### config.mk
export PLATFORM = asap7
export DESIGN_NAME = fetch_stage_flat
export DESIGN_NICKNAME = d
export VERILOG_FILES = /design/src/rtl/fetch_stage_if.sv /design/src/rtl/fetch_stage.sv /design/src/flat_wrapper.sv
export SDC_FILE = /design/constraint.sdc
export NUM_CORES = 1
export LEC_CHECK = 0
export ABC_CLOCK_PERIOD_IN_PS = 1655
export BUFFER_PORTS_ARGS = -buffer_cell BUFx2_ASAP7_75t_R
export CORE_MARGIN = 1
export CORE_UTILIZATION = 50
export CORNER = WC
export CTS_CLUSTER_DIAMETER = 40
export DETAILED_ROUTE_END_ITERATION = 12
export PLACE_DENSITY = 0.73
export SETUP_SLACK_MARGIN = 5.0
export SYNTH_ARGS = -nofsm -noshare
export SYNTH_HDL_FRONTEND = slang
export SYNTH_SLANG_ARGS = --single-unit
### constraint.sdc
# times in ps, capacitances in fF
create_clock -name clk -period 1655 [get_ports clk]
set_clock_uncertainty 5 [all_clocks]
set_input_delay 165.5 -clock clk [delete_from_list [all_inputs] [get_ports clk]]
set_output_delay 165.5 -clock clk [all_outputs]
set_load 1 [all_outputs]
### src/rtl/fetch_stage_if.sv
// Instruction-memory port of the fetch stage: a valid/ready request channel
// and an in-order response channel with no back-pressure.
interface fetch_stage_if;
  logic        imem_req_valid;
  logic        imem_req_ready;
  logic [31:0] imem_req_addr;
  logic        imem_rsp_valid;
  logic [31:0] imem_rsp_data;

  modport master (
    output imem_req_valid,
    output imem_req_addr,
    input  imem_req_ready,
    input  imem_rsp_valid,
    input  imem_rsp_data
  );

  modport slave (
    input  imem_req_valid,
    input  imem_req_addr,
    output imem_req_ready,
    output imem_rsp_valid,
    output imem_rsp_data
  );
endinterface

### src/rtl/fetch_stage.sv
// Instruction-fetch stage: owns the program counter, issues word-aligned
// requests to instruction memory and buffers returned words with their PCs
// in a small prefetch FIFO that feeds decode. Branch redirects flush the
// FIFO and turn every in-flight request into a response that is discarded.
module fetch_stage #(
  parameter logic [31:0] RESET_PC   = 32'h0000_0000,
  parameter int          FIFO_DEPTH = 2
) (
  input  logic                 clk,
  input  logic                 rst,
  fetch_stage_if.master        imem,
  input  logic                 stall,
  input  logic                 pc_src,
  input  logic [31:0]          pc_branch,
  output logic [31:0]          instruction,
  output logic [31:0]          pc,
  output logic                 valid
);

  localparam int          CW  = $clog2(FIFO_DEPTH + 1);
  localparam int          PW  = $clog2(FIFO_DEPTH);
  localparam logic [31:0] NOP = 32'h0000_0013;

  logic [31:0]   fetch_pc;
  logic [31:0]   rsp_pc;
  logic [CW-1:0] outstanding;
  logic [CW-1:0] drop;
  logic [CW-1:0] count;
  logic [PW-1:0] rd_ptr;
  logic [PW-1:0] wr_ptr;
  logic [31:0]   fifo_pc    [FIFO_DEPTH];
  logic [31:0]   fifo_instr [FIFO_DEPTH];

  logic [31:0]   branch_target;
  logic          pop;
  logic          accept;
  logic          rsp_drop;
  logic          rsp_take;
  logic          rsp_legal;
  logic [CW+1:0] credit_used;
  logic [CW:0]   drop_redirect;

  assign branch_target = pc_branch & 32'hFFFF_FFFC;

  assign valid = (count != '0);
  assign pop   = valid && !stall && !pc_src;

  // The entry leaving the FIFO this cycle frees its slot for a new request;
  // without this a 2-deep buffer could not sustain one instruction per cycle.
  assign credit_used = (CW+2)'(outstanding) + (CW+2)'(count) + (CW+2)'(drop)
                     - (CW+2)'(pop);

  assign imem.imem_req_valid = !rst && (credit_used < (CW+2)'(FIFO_DEPTH));
  assign imem.imem_req_addr  = fetch_pc;
  assign accept              = imem.imem_req_valid && imem.imem_req_ready;

  // Wrong-path responses are always older than right-path ones, so while
  // drop is non-zero the response at hand belongs to the abandoned path.
  assign rsp_drop  = imem.imem_rsp_valid && (drop != '0);
  assign rsp_take  = imem.imem_rsp_valid && (drop == '0) && (outstanding != '0);
  assign rsp_legal = rsp_drop || rsp_take;

  // On a redirect everything in flight (including a request accepted this
  // cycle) is discarded later; a response arriving now is discarded at once.
  assign drop_redirect = (CW+1)'(drop) + (CW+1)'(outstanding)
                       + (CW+1)'(accept) - (CW+1)'(rsp_legal);

  assign instruction = valid ? fifo_instr[rd_ptr] : NOP;
  assign pc          = valid ? fifo_pc[rd_ptr]    : '0;

  // PC, credit counters and FIFO pointers; redirect outranks stall.
  always_ff @(posedge clk) begin
    if (rst) begin
      fetch_pc    <= RESET_PC;
      rsp_pc      <= RESET_PC;
      outstanding <= '0;
      drop        <= '0;
      count       <= '0;
      rd_ptr      <= '0;
      wr_ptr      <= '0;
    end else if (pc_src) begin
      fetch_pc    <= branch_target;
      rsp_pc      <= branch_target;
      outstanding <= '0;
      drop        <= drop_redirect[CW-1:0];
      count       <= '0;
      rd_ptr      <= '0;
      wr_ptr      <= '0;
    end else begin
      if (accept) begin
        fetch_pc <= fetch_pc + 32'd4;
      end
      if (rsp_take) begin
        rsp_pc <= rsp_pc + 32'd4;
        wr_ptr <= wr_ptr + 1'b1;
      end
      if (pop) begin
        rd_ptr <= rd_ptr + 1'b1;
      end
      outstanding <= outstanding + CW'(accept) - CW'(rsp_take);
      drop        <= drop - CW'(rsp_drop);
      count       <= count + CW'(rsp_take) - CW'(pop);
    end
  end

  // FIFO storage; contents need no reset because count gates visibility.
  always_ff @(posedge clk) begin
    if (!rst && !pc_src && rsp_take) begin
      fifo_pc[wr_ptr]    <= rsp_pc;
      fifo_instr[wr_ptr] <= imem.imem_rsp_data;
    end
  end

  // A response with nothing in flight is a memory protocol error; it is ignored.
  assert property (@(posedge clk) disable iff (rst)
    !(imem.imem_rsp_valid && (outstanding == '0) && (drop == '0)));

endmodule

### src/flat_wrapper.sv
// flat-port wrapper written by rule: the top's interface ports become plain ports
module fetch_stage_flat 
#(
  parameter logic [31:0] RESET_PC   = 32'h0000_0000,
  parameter int          FIFO_DEPTH = 2
)
  (clk, rst, stall, pc_src, pc_branch, instruction, pc, valid, imem_imem_req_valid, imem_imem_req_addr, imem_imem_req_ready, imem_imem_rsp_valid, imem_imem_rsp_data);
  fetch_stage_if imem_i ();
  input  logic clk;
  input  logic rst;
  input  logic stall;
  input  logic pc_src;
  input  logic [31:0] pc_branch;
  output logic [31:0] instruction;
  output logic [31:0] pc;
  output logic valid;
  output wire logic [$bits(imem_i.imem_req_valid)-1:0] imem_imem_req_valid;
  output wire logic [$bits(imem_i.imem_req_addr)-1:0] imem_imem_req_addr;
  input wire logic [$bits(imem_i.imem_req_ready)-1:0] imem_imem_req_ready;
  input wire logic [$bits(imem_i.imem_rsp_valid)-1:0] imem_imem_rsp_valid;
  input wire logic [$bits(imem_i.imem_rsp_data)-1:0] imem_imem_rsp_data;
  assign imem_imem_req_valid = imem_i.imem_req_valid;
  assign imem_imem_req_addr = imem_i.imem_req_addr;
  assign imem_i.imem_req_ready = imem_imem_req_ready;
  assign imem_i.imem_rsp_valid = imem_imem_rsp_valid;
  assign imem_i.imem_rsp_data = imem_imem_rsp_data;
  fetch_stage #(.RESET_PC(RESET_PC), .FIFO_DEPTH(FIFO_DEPTH)) u_core (.clk(clk), .rst(rst), .imem(imem_i), .stall(stall), .pc_src(pc_src), .pc_branch(pc_branch), .instruction(instruction), .pc(pc), .valid(valid));
endmodule
==> reports/qor.yml, run 1 <==
yosys:
  synth.area.top_cells: "DFFHQNx1, BUFx2, NAND2x1"
  synth.largest_area_cell: "DFFHQNx1"
  yosysUniqueCellTypes: 33
  syn_area_um2: 149.3
  synth-seq-area-share_pct: 37.69
  yosysWarnings: 1
  netlist_instances: 1232
  syn_avg_cell_area_um2: 0.1212
  yosysTopAreaCellShare_pct: 37.69
  ys_ff_latch: 193
sta:
  fin_crit_sh_pct: 49.82
  drv_slew: 0
  fin_setup_tns_ps: 0
  max_freq_mhz: 1213
  rsz0062_at_grt: "no"
  final-hold-violation-count: 0
  setup_slack_ps: 830.4
  setup_violations: 0
  relSlewSlack_pct: 4.576
  period_needed_ps: 824.6
  worst_slew_pin_slew_ps: 305.4
  whs_ps: 63.89
final_layout:
  final_cells: 1387
  diodes: 0
  layout_commonest_cell: "DFFHQNx1"
  multi_input_area_um2: 75.26
  n_fill_cell: 1555
  drive_gt1_share_pct: 31.96
  area_delta_synth_final_pct: 6.513
  final_cell_mix: "DFFHQNx1, BUFx2, NAND2x1"
  regArea_um2: 56.31
  fin_nets: 1319
route:
  vias_per_cell: 7.431
  wire_per_inst_um: 2.112
  drt_first_pass_iters: 4
  postRouteWirelength_um: 2929
  vias: 10310
  drt_iter0_markers: 250
  ant_nets: 0
  drc: 0
min_path:
  min_from: "imem_imem_rsp_data[19]"
  holdPathEnd: "u_core.fifo_instr[0][19]"
  hold_path.class: "in2reg"
  min_path_cells: 2
cts:
  cts.htree.levels: 4
  cts_made_buffers: 17
  clockRootBuffer: "BUFx4"
  cts_buffer_depth: 2
  cts_tree: "done"
  hold_buffers: 0
  clock-sinks: 193
  insertion_delay_ps: 131
  cts_resized: 0
  path_clk_slew_ps: 28
  cts_setup_buffers: 0
setup_path:
  worstReg2RegEnd: "u_core.fifo_pc[1][5]"
  rrSetupSlack_ps: 865
  crit_top_cell: "AND2x2"
  critPathMaxFanout: 37
  cp-end-kind: "flop"
  cp_num_buf_inv: 2
  crit_chain: "BUFx3, NOR2x1, OAI21x1, AOI221x1, AND2x2, INVx1, FAx1, XOR2x2, XNOR2x2, AND2x2, OR3x1, AOI21x1"
  critical_path_arrival_ps: 912
  cp.required_ps: 1742
  max_stage_delay_ps: 96
  cpMaxStageDelayCell: "INVx1"
  r2r_start: "u_core.drop[1]"
  crit_family: "simple AND/OR/NAND/NOR gates"
  path_class: "in2reg"
  rr_worst_depth: 6
  start_kind: "input port"
placed_design:
  io_buffers: 161
  dp.cells: 1355
  dpl.hpwl_um: 2007
  place_congestion: 0.5502
  dpl_worst_slack_ps: 709.8
run:
  maxCapViolations: 0
power:
  intPower_uw: 201.3
  p_leak_uw: 2.021
  ir_worst_vdd_uv: 791.3
  p_clk_share_pct: 32.2
  combinationalPowerShare_pct: 15.2
  p_sw_uw: 73.20
  pwr-share-seq_pct: 52.6
  power_density_mw_per_mm2: 1738
  finalPower_uw: 276.5
  p_sw_share_pct: 26.47
floorplan:
  die_h_um: 19.28
  die_x_um: 19.28
  num_rows: 63
  core_region_area_um2: 293.0
  start_util_pct: 50.96
  die-area_um2: 371.8
  pin_count: 168
run_status:
  status: "finished clean"
grt:
  track_usage_pct: 9.560
  grt_use_m3_pct: 17.53
  overflow: 0
  grt_util_m4_pct: 3.267
  grt_max_degree: 83
  grt_pass1_wl_um: 4602
  grt_busiest_layer: "M2"
  grt_pass1_vias: 9478
  gr-usage-m2_pct: 23.53
metal layers:
| metal | vias up | wire length [um] |
|---|---|---|
| M1 | 4109 | - |
| M7 | - | 0 |
| M5 | 0 | 109 |
| M4 | 109 | 330 |
| M6 | 0 | 0 |
| M3 | 662 | 1291 |
| M2 | 5427 | 1197 |
sequential cells by signal, summed over array words and instances (netlist names), named ones only:
signal,count
u_core.fifo_instr,64
u_core.fifo_pc,60
u_core.rd_ptr,1
u_core.imem.imem_req_addr,30
u_core.wr_ptr,1
u_core.outstanding,2
u_core.drop,2
u_core.rsp_pc,30
u_core.count,2
per-stage QoR:
| stage | utilization [%] | area, um^2 |
|---|---|---|
| final | 54.28 | 159.1 |
| after global routing | 54.28 | 159.1 |
| after CTS | 54.28 | 159.1 |
| after detailed placement | 52.15 | 152.8 |
| after global placement | 52.15 | 152.8 |
| after floorplan | - | 149.5 |
layout make-up:
type	count	share of cell area, %
inverter	101	2.796
multi-input combinational	755	47.32
timing repair buffer	176	8.140
clock buffer	20	2.594
clock inverter	12	1.329
tie	4	0.1100
tap	126	2.310
sequential	193	35.40
logic make-up (layout without fill, tap and decap cells):
logic type / after synthesis / after routing / synth area share (%)
xor gates and xnor gates: 31 / 31 / 3.339
buffers and inverters: 283 / 309 / 11.88
adders and majority gates: 2 / 2 / 0.2246
and+or+nand+nor: 425 / 425 / 25.66
DFF: 193 / 193 / 37.69
other: 1 / 4 / 0.02929
AOI/OAI and AO/OA: 297 / 297 / 21.18
cell usage after synthesis, drive strengths merged:
library cell  instances
OAI21                15
AO22                  2
AOI211                2
AND4                  4
AND3                 80
OA21                 57
OA211                66
NAND3                 1
MAJ                   1
OR3                  52
AND2                 26
TIELO                 1
AOI21                42
NOR2                 74
BUF                 182
OR2                  12
DFFHQN              193
FA                    1
AO32                 15
AO21                 90
NOR3                  1
OR5                   9
XOR2                  5
AOI221                1
NAND2               131
XNOR2                26
AO221                 5
INV                 101
OR4                  24
OAI22                 2
AND5                 11
worst max-delay path by stage:
| stage | depth (start not counted) | endpoint | slack [ps] | start |
|---|---|---|---|---|
| after floorplan | 14 | u_core.drop[1] | 910 | pc_src |
| after global placement | 12 | u_core.drop[1] | 715 | pc_src |
| after detailed placement | 12 | u_core.drop[1] | 710 | pc_src |
| after CTS | 12 | u_core.drop[1] | 835 | pc_src |
| after global routing | 4 | pc[20] | 804 | u_core.count[1] |
| final | 12 | u_core.drop[1] | 830 | pc_src |
power groups by stage:
stage | sequential (uW) | combinational [uW] | clock, uW
global route | 146 | 44.5 | 92.9
global placement | 149 | 41.4 | 0
floorplan | 147 | 37.9 | 0
finish | 145 | 42.1 | 88.9
CTS | 146 | 42.2 | 89.8
detailed placement | 149 | 42.0 | 0
worst register-to-register path, stage delays in order (launching register included):
cell,delay (ps)
DFFHQNx1,125
AND3x1,87
AND3x1,52
BUFx5,91
AND2x2,168
BUFx2,167
OA21x2,69
(Power assumes the default switching activity.)
==> inputs of run 2 (changes only) <==
--- a/config.mk
+++ b/config.mk
@@ -5,14 +5,14 @@
 export SDC_FILE = /design/constraint.sdc
 export NUM_CORES = 1
 export LEC_CHECK = 0
-export ABC_CLOCK_PERIOD_IN_PS = 1655
+export ABC_CLOCK_PERIOD_IN_PS = 740
 export BUFFER_PORTS_ARGS = -buffer_cell BUFx2_ASAP7_75t_R
 export CORE_MARGIN = 1
 export CORE_UTILIZATION = 50
 export CORNER = WC
 export CTS_CLUSTER_DIAMETER = 40
 export DETAILED_ROUTE_END_ITERATION = 12
-export PLACE_DENSITY = 0.73
+export PLACE_DENSITY = 0.75
 export SETUP_SLACK_MARGIN = 5.0
 export SYNTH_ARGS = -nofsm -noshare
 export SYNTH_HDL_FRONTEND = slang
==> constraint.sdc (replaced) <==
# times in ps, capacitances in fF
create_clock -name clk -period 740 [get_ports clk]
set_clock_uncertainty 5 [all_clocks]
set_input_delay 74 -clock clk [delete_from_list [all_inputs] [get_ports clk]]
set_output_delay 74 -clock clk [all_outputs]
set_load 1 [all_outputs]
==> reports/qor.yml, run 2 (same netlist as run 1, synthesis figures left out) <==
floorplan:
  start_util_pct: 50.96  # unchanged
  die_h_um: 19.28  # unchanged
  pin_count: 168  # unchanged
  die_x_um: 19.28  # unchanged
  die-area_um2: 371.8  # unchanged
  core_region_area_um2: 293.0  # unchanged
  num_rows: 63  # unchanged
cts:
  clock-sinks: 193  # unchanged
  cts_setup_buffers: 0  # unchanged
  cts_buffer_depth: 2  # unchanged
  insertion_delay_ps: 126  # was 131 ps
  path_clk_slew_ps: 25  # was 28 ps
  hold_buffers: 56  # was 0
  clockRootBuffer: "BUFx4"  # unchanged
  cts_tree: "done"  # unchanged
  cts.htree.levels: 4  # unchanged
  cts_resized: 0  # unchanged
  cts_made_buffers: 17  # unchanged
sta:
  final-hold-violation-count: 0  # unchanged
  period_needed_ps: 629.3
  max_freq_mhz: 1589
  relSlewSlack_pct: 31.34  # was 4.576%
  rsz0062_at_grt: "no"  # unchanged
  fin_crit_sh_pct: 85.04
  fin_setup_tns_ps: 0  # unchanged
  worst_slew_pin_slew_ps: 219.7  # was 305.4 ps
  setup_violations: 0  # unchanged
  drv_slew: 0  # unchanged
final_layout:
  diodes: 0  # unchanged
  stdcell_area_um2: 165.7  # was 159.1 um^2
  largest_reg_flops: 64  # unchanged
  drive_gt1_share_pct: 36.35  # was 31.96%
  multi_input_area_um2: 75.26  # unchanged
  top_register: "u_core.fifo_instr"  # unchanged
  fin_util_pct: 56.54  # was 54.28%
  final_cell_mix: "BUFx2, DFFHQNx1, NAND2x1"  # was DFFHQNx1, BUFx2, NAND2x1
  fin_nets: 1407  # was 1319
  top_regs: "u_core.fifo_instr (64), u_core.fifo_pc (60)"  # unchanged
  regArea_um2: 56.31  # unchanged
  layout_commonest_cell: "BUFx2"  # was DFFHQNx1
  n_fill_cell: 1481  # was 1555
  area_delta_synth_final_pct: 10.94  # was 6.513%
power:
  power_density_mw_per_mm2: 3851  # was 1738 mW/mm^2
  ir_worst_vdd_uv: 1513  # was 791.3 uV
  p_clk_share_pct: 33.5  # was 32.2%
  pwr-share-seq_pct: 51.0  # was 52.6%
  intPower_uw: 482.0  # was 201.3 uW
  finalPower_uw: 638.0  # was 276.5 uW
  combinationalPowerShare_pct: 15.5  # was 15.2%
  p_sw_share_pct: 24.11  # was 26.47%
  p_sw_uw: 153.8  # was 73.20 uW
  p_leak_uw: 2.146  # was 2.021 uW
setup_path:
  start_kind: "flop"  # was input port
  cp_num_buf_inv: 2  # unchanged
  path_class: "reg2out"  # was in2reg
  max_stage_delay_ps: 180  # was 96 ps
  critical_path_arrival_ps: 550  # was 912 ps
  cp.depth: 5  # was 12
  rr_worst_depth: 11  # was 6
  cp-end-kind: "output port"  # was flop
  critPathMaxFanout: 46  # was 37
  cpMaxStageDelayCell: "DFFHQNx3"  # was INVx1
  crit_chain: "BUFx6f, AND2x2, AO21x1, NAND2x1, BUFx2"  # was BUFx3, NOR2x1, OAI21x1, AOI221x1, AND2x2, INVx1, FAx1, XOR2x2, XNOR2x2, AND2x2, OR3x1, AOI21x1
  crit_family: "flip-flops"  # was simple AND/OR/NAND/NOR gates
  cp.required_ps: 661  # was 1742 ps
route:
  drc: 0  # unchanged
  ant_nets: 0  # unchanged
  drt_iter0_markers: 239  # was 250
  vias_per_cell: 7.388  # was 7.431
  drt_first_pass_iters: 4  # unchanged
  wl_m4_um: 302  # was 330 um
  wl_m2_um: 1238  # was 1197 um
  wire_per_inst_um: 2.059  # was 2.112 um
  postRouteWirelength_um: 3035  # was 2929 um
  vias: 10890  # was 10310
  wl_m3_um: 1396  # was 1291 um
run_status:
  status: "finished clean"  # unchanged
placed_design:
  place_congestion: 0.5505  # was 0.5502
  io_buffers: 161  # unchanged
  dpl.hpwl_um: 2071  # was 2007 um
  dpl_cell_area_um2: 153.9  # was 152.8 um^2
grt:
  grt_max_degree: 69  # was 83
  overflow: 0  # unchanged
  grt_pass1_wl_um: 4681  # was 4602 um
  grt_pass1_vias: 9590  # was 9478
  track_usage_pct: 9.676  # was 9.560%
min_path:
  hold_path.class: "in2reg"  # unchanged
  min_path_cells: 4  # was 2
run:
  maxCapViolations: 0  # unchanged
-- run 2: worst register-to-register path, stage by stage (launching register included) --
cell and delay (ps):
DFFHQNx1 121, AND3x1 71, OAI21x1 24, AOI221x1 35, AND2x2 41, INVx1 19
FAx1 37, XOR2x2 47, XNOR2x2 52, AND2x2 32, OR3x1 49, AOI21x1 19
-- run 2: power by group through the flow --
stage               Clock (uW)  Sequential [uW]  Combinational (uW)
finish                     214              325                98.9
global placement             0              333                91.3
detailed placement           0              333                92.6
CTS                        216              325                97.0
global route               222              327                 104
floorplan                    0              328                83.1
-- run 2: final cells by class --
cell class / count / area share (%)
Multi-Input combinational cell: 755 / 45.43
Sequential cell: 193 / 33.99
Timing Repair Buffer: 264 / 11.93
Inverter: 101 / 2.684
Tie cell: 4 / 0.1056
Clock buffer: 28 / 3.494
Tap cell: 126 / 2.218
Clock inverter: 3 / 0.1496
-- run 2: metrics by stage --
stage | hold slack [ps] | cells | setup slack, ps
detailed placement | 76.66 | 1365 | 115.9
global route | 0.1210 | 1474 | 89.93
floorplan | 74.29 | 1235 | 86.74
global placement | 76.08 | 1365 | 117.7
finish | 4.860 | 1474 | 110.7
CTS | 0.05866 | 1452 | 111.3
-- run 2: worst paths after layout --
| path | from | slack (ps) | end |
|---|---|---|---|
| setup reg to reg | u_core.outstanding[1] | 159 | u_core.drop[1] |
| hold reg to reg | u_core.fifo_pc[0][7] | 76 | u_core.fifo_pc[0][7] |
| hold / removal | pc_branch[27] | 5 | u_core.rsp_pc[27] |
| setup / recovery | flop | 111 | instruction[4] |
-- run 2: layer usage --
layer / vias to the layer above / part of all wire, % / track usage [%]
M4: 103 / 10 / 2.894
M2: 5845 / 41 / 23.99
M3: 658 / 46 / 18.19
M1: 4284 / - / -
M7: - / 0 / 0
M6: 0 / 0 / 0
M5: 0 / 3.2 / 2.314
==> inputs of run 3 (changes only) <==
--- a/config.mk
+++ b/config.mk
@@ -10,8 +10,9 @@
 export CORE_MARGIN = 1
 export CORE_UTILIZATION = 50
 export CORNER = WC
-export CTS_CLUSTER_DIAMETER = 40
+export CTS_CLUSTER_DIAMETER = 5
 export DETAILED_ROUTE_END_ITERATION = 12
+export HOLD_SLACK_MARGIN = 6.0
 export PLACE_DENSITY = 0.75
 export SETUP_SLACK_MARGIN = 5.0
 export SYNTH_ARGS = -nofsm -noshare
==> reports/qor.yml, run 3 (same netlist as run 1, synthesis figures left out) <==
run_status:
  status: "finished clean"  # unchanged
sta:
  drv_slew: 0  # unchanged
  max_freq_mhz: 1575  # was 1589 MHz
  final-hold-violation-count: 0  # unchanged
  fin_setup_tns_ps: 0  # unchanged
  fin_crit_sh_pct: 85.78  # was 85.04%
  relSlewSlack_pct: 31.21  # was 31.34%
  rsz0062_at_grt: "no"  # unchanged
  period_needed_ps: 634.8  # was 629.3 ps
  worst_slew_pin_slew_ps: 220.1  # was 219.7 ps
  setup_violations: 0  # unchanged
cts:
  cts_buffer_depth: 2  # unchanged
  insertion_delay_ps: 127  # was 126 ps
  cts.htree.levels: 4  # unchanged
  hold_buffers: 86  # was 56
  clock-sinks: 193  # unchanged
  cts_resized: 0  # unchanged
  clockRootBuffer: "BUFx4"  # unchanged
  cts_made_buffers: 17  # unchanged
  path_clk_slew_ps: 25  # about the same
  cts_tree: "done"  # unchanged
  cts_setup_buffers: 0  # unchanged
grt:
  track_usage_pct: 9.813  # was 9.676%
  grt_busiest_layer: "M2"  # unchanged
  grt_util_m4_pct: 2.905  # was 2.894%
  gr-usage-m2_pct: 24.16  # was 23.99%
  overflow: 0  # unchanged
  grt_pass1_vias: 9735  # was 9590
  grt_pass1_wl_um: 4749  # was 4681 um
  grt_max_degree: 69  # unchanged
  grt_use_m3_pct: 18.63  # was 18.19%
min_path:
  hold_path.class: "in2reg"  # unchanged
  min_path_cells: 3  # was 4
floorplan:
  die_h_um: 19.28  # unchanged
  pin_count: 168  # unchanged
  start_util_pct: 50.96  # unchanged
  die_x_um: 19.28  # unchanged
  die-area_um2: 371.8  # unchanged
  num_rows: 63  # unchanged
  core_region_area_um2: 293.0  # unchanged
route:
  postRouteWirelength_um: 3040  # was 3035 um
  drt_first_pass_iters: 4  # unchanged
  vias: 10950  # was 10890
  vias_per_cell: 7.361  # was 7.388
  ant_nets: 0  # unchanged
  drc: 0  # unchanged
  drt_iter0_markers: 238  # was 239
  wire_per_inst_um: 2.044  # was 2.059 um
placed_design:
  dpl.hpwl_um: 2071  # unchanged
  place_congestion: 0.5505  # unchanged
  dpl_cell_area_um2: 153.9  # unchanged
  io_buffers: 161  # unchanged
setup_path:
  cp-endpoint: "instruction[0]"  # was instruction[4]
  start_kind: "flop"  # unchanged
  path_class: "reg2out"  # unchanged
  critPathMaxFanout: 46  # unchanged
  cp.required_ps: 661  # about the same
  crit_chain: "BUFx6f, AND2x2, AO21x1, NAND2x1, BUFx2"  # unchanged
  worstReg2RegEnd: "u_core.drop[1]"  # unchanged
  cpMaxStageDelayCell: "DFFHQNx3"  # unchanged
  cp-end-kind: "output port"  # unchanged
  r2r_start: "u_core.outstanding[1]"  # unchanged
  rrSetupSlack_ps: 160  # was 159 ps
  critical_path_arrival_ps: 556  # was 550 ps
  max_stage_delay_ps: 180  # about the same
  rr_worst_depth: 11  # unchanged
final_layout:
  stdcell_area_um2: 166.6  # was 165.7 um^2
  area_delta_synth_final_pct: 11.57  # was 10.94%
  fin_util_pct: 56.86  # was 56.54%
  top_regs: "u_core.fifo_instr (64), u_core.fifo_pc (60)"  # unchanged
  final_cell_mix: "BUFx2, DFFHQNx1, NAND2x1"  # unchanged
  diodes: 0  # unchanged
  drive_gt1_share_pct: 36.96  # was 36.35%
  layout_commonest_cell: "BUFx2"  # unchanged
  fin_nets: 1420  # was 1407
  largest_reg_flops: 64  # unchanged
  n_fill_cell: 1484  # was 1481
  top_register: "u_core.fifo_instr"  # unchanged
power:
  power_density_mw_per_mm2: 3833  # was 3851 mW/mm^2
  ir_worst_vdd_uv: 1542  # was 1513 uV
  p_leak_uw: 2.159  # was 2.146 uW
run:
  maxCapViolations: 0  # unchanged
==> run 3: cell types whose count changed in the layout (fill, tap and decap cells not counted) <==
| cell | previous run | this run |
|---|---|---|
| BUFx2 | 255 | 268 |
==> run 3: worst min-delay path by stage <==
stage                                      from                             to  slack [ps]
after floorplan           u_core.fifo_pc[0][25]          u_core.fifo_pc[0][25]          74
after global placement    u_core.fifo_pc[0][30]          u_core.fifo_pc[0][30]          76
after detailed placement   u_core.fifo_pc[0][7]           u_core.fifo_pc[0][7]          77
after CTS                         pc_branch[22]              u_core.rsp_pc[22]           6
after global routing              pc_branch[17]              u_core.rsp_pc[17]           7
final                             pc_branch[11]  u_core.imem.imem_req_addr[11]          13
==> run 3: through the flow <==
stage / setup slack (ps) / hold slack (ps) / total power, uW / cells
finish: 105.2 / 13.43 / 638.6 / 1487
global route: 89.93 / 7.134 / 654.6 / 1487
CTS: 111.3 / 6.023 / 640.0 / 1482
detailed placement: 115.9 / 76.66 / 426.1 / 1365
global placement: 117.7 / 76.08 / 424.4 / 1365
floorplan: 86.74 / 74.29 / 411.4 / 1235
==> run 3: worst max-delay path, delay by kind of cell, from the launching register on <==
family                 cells  cell delay, ps
AOI/OAI and AO/OA          1              35
buffers and inverters      2             118
and+or+nand+nor            2              72
DFF                        1             180
==> run 3: report_power, final <==
group | total [uW] | internal (uW) | leakage, uW | switching (uW)
clock network | 214 | 128 | 0.123 | 85.5
registers | 325 | 295 | 0.553 | 29.4
logic | 99.6 | 59.3 | 1.48 | 38.8
total | 639 | 483 | 2.16 | 154
==> run 3: area by class of cell <==
cell class                 count  area, um^2  area share, %
tap                          126       3.674          2.205
tie                            4      0.1750         0.1050
inverter                     101       4.447          2.669
timing repair buffer         277       20.70          12.43
multi-input combinational    755       75.26          45.17
clock buffer                  28       5.788          3.474
sequential                   193       56.31          33.80
clock inverter                 3      0.2479         0.1488
==> run 3: routing by layer <==
layer  vias up  wire length [um]
M1        4310                 -
M5           0                91
M7           -                 0
M3         738              1398
M6           0                 0
M2        5795              1214
M4         103               337
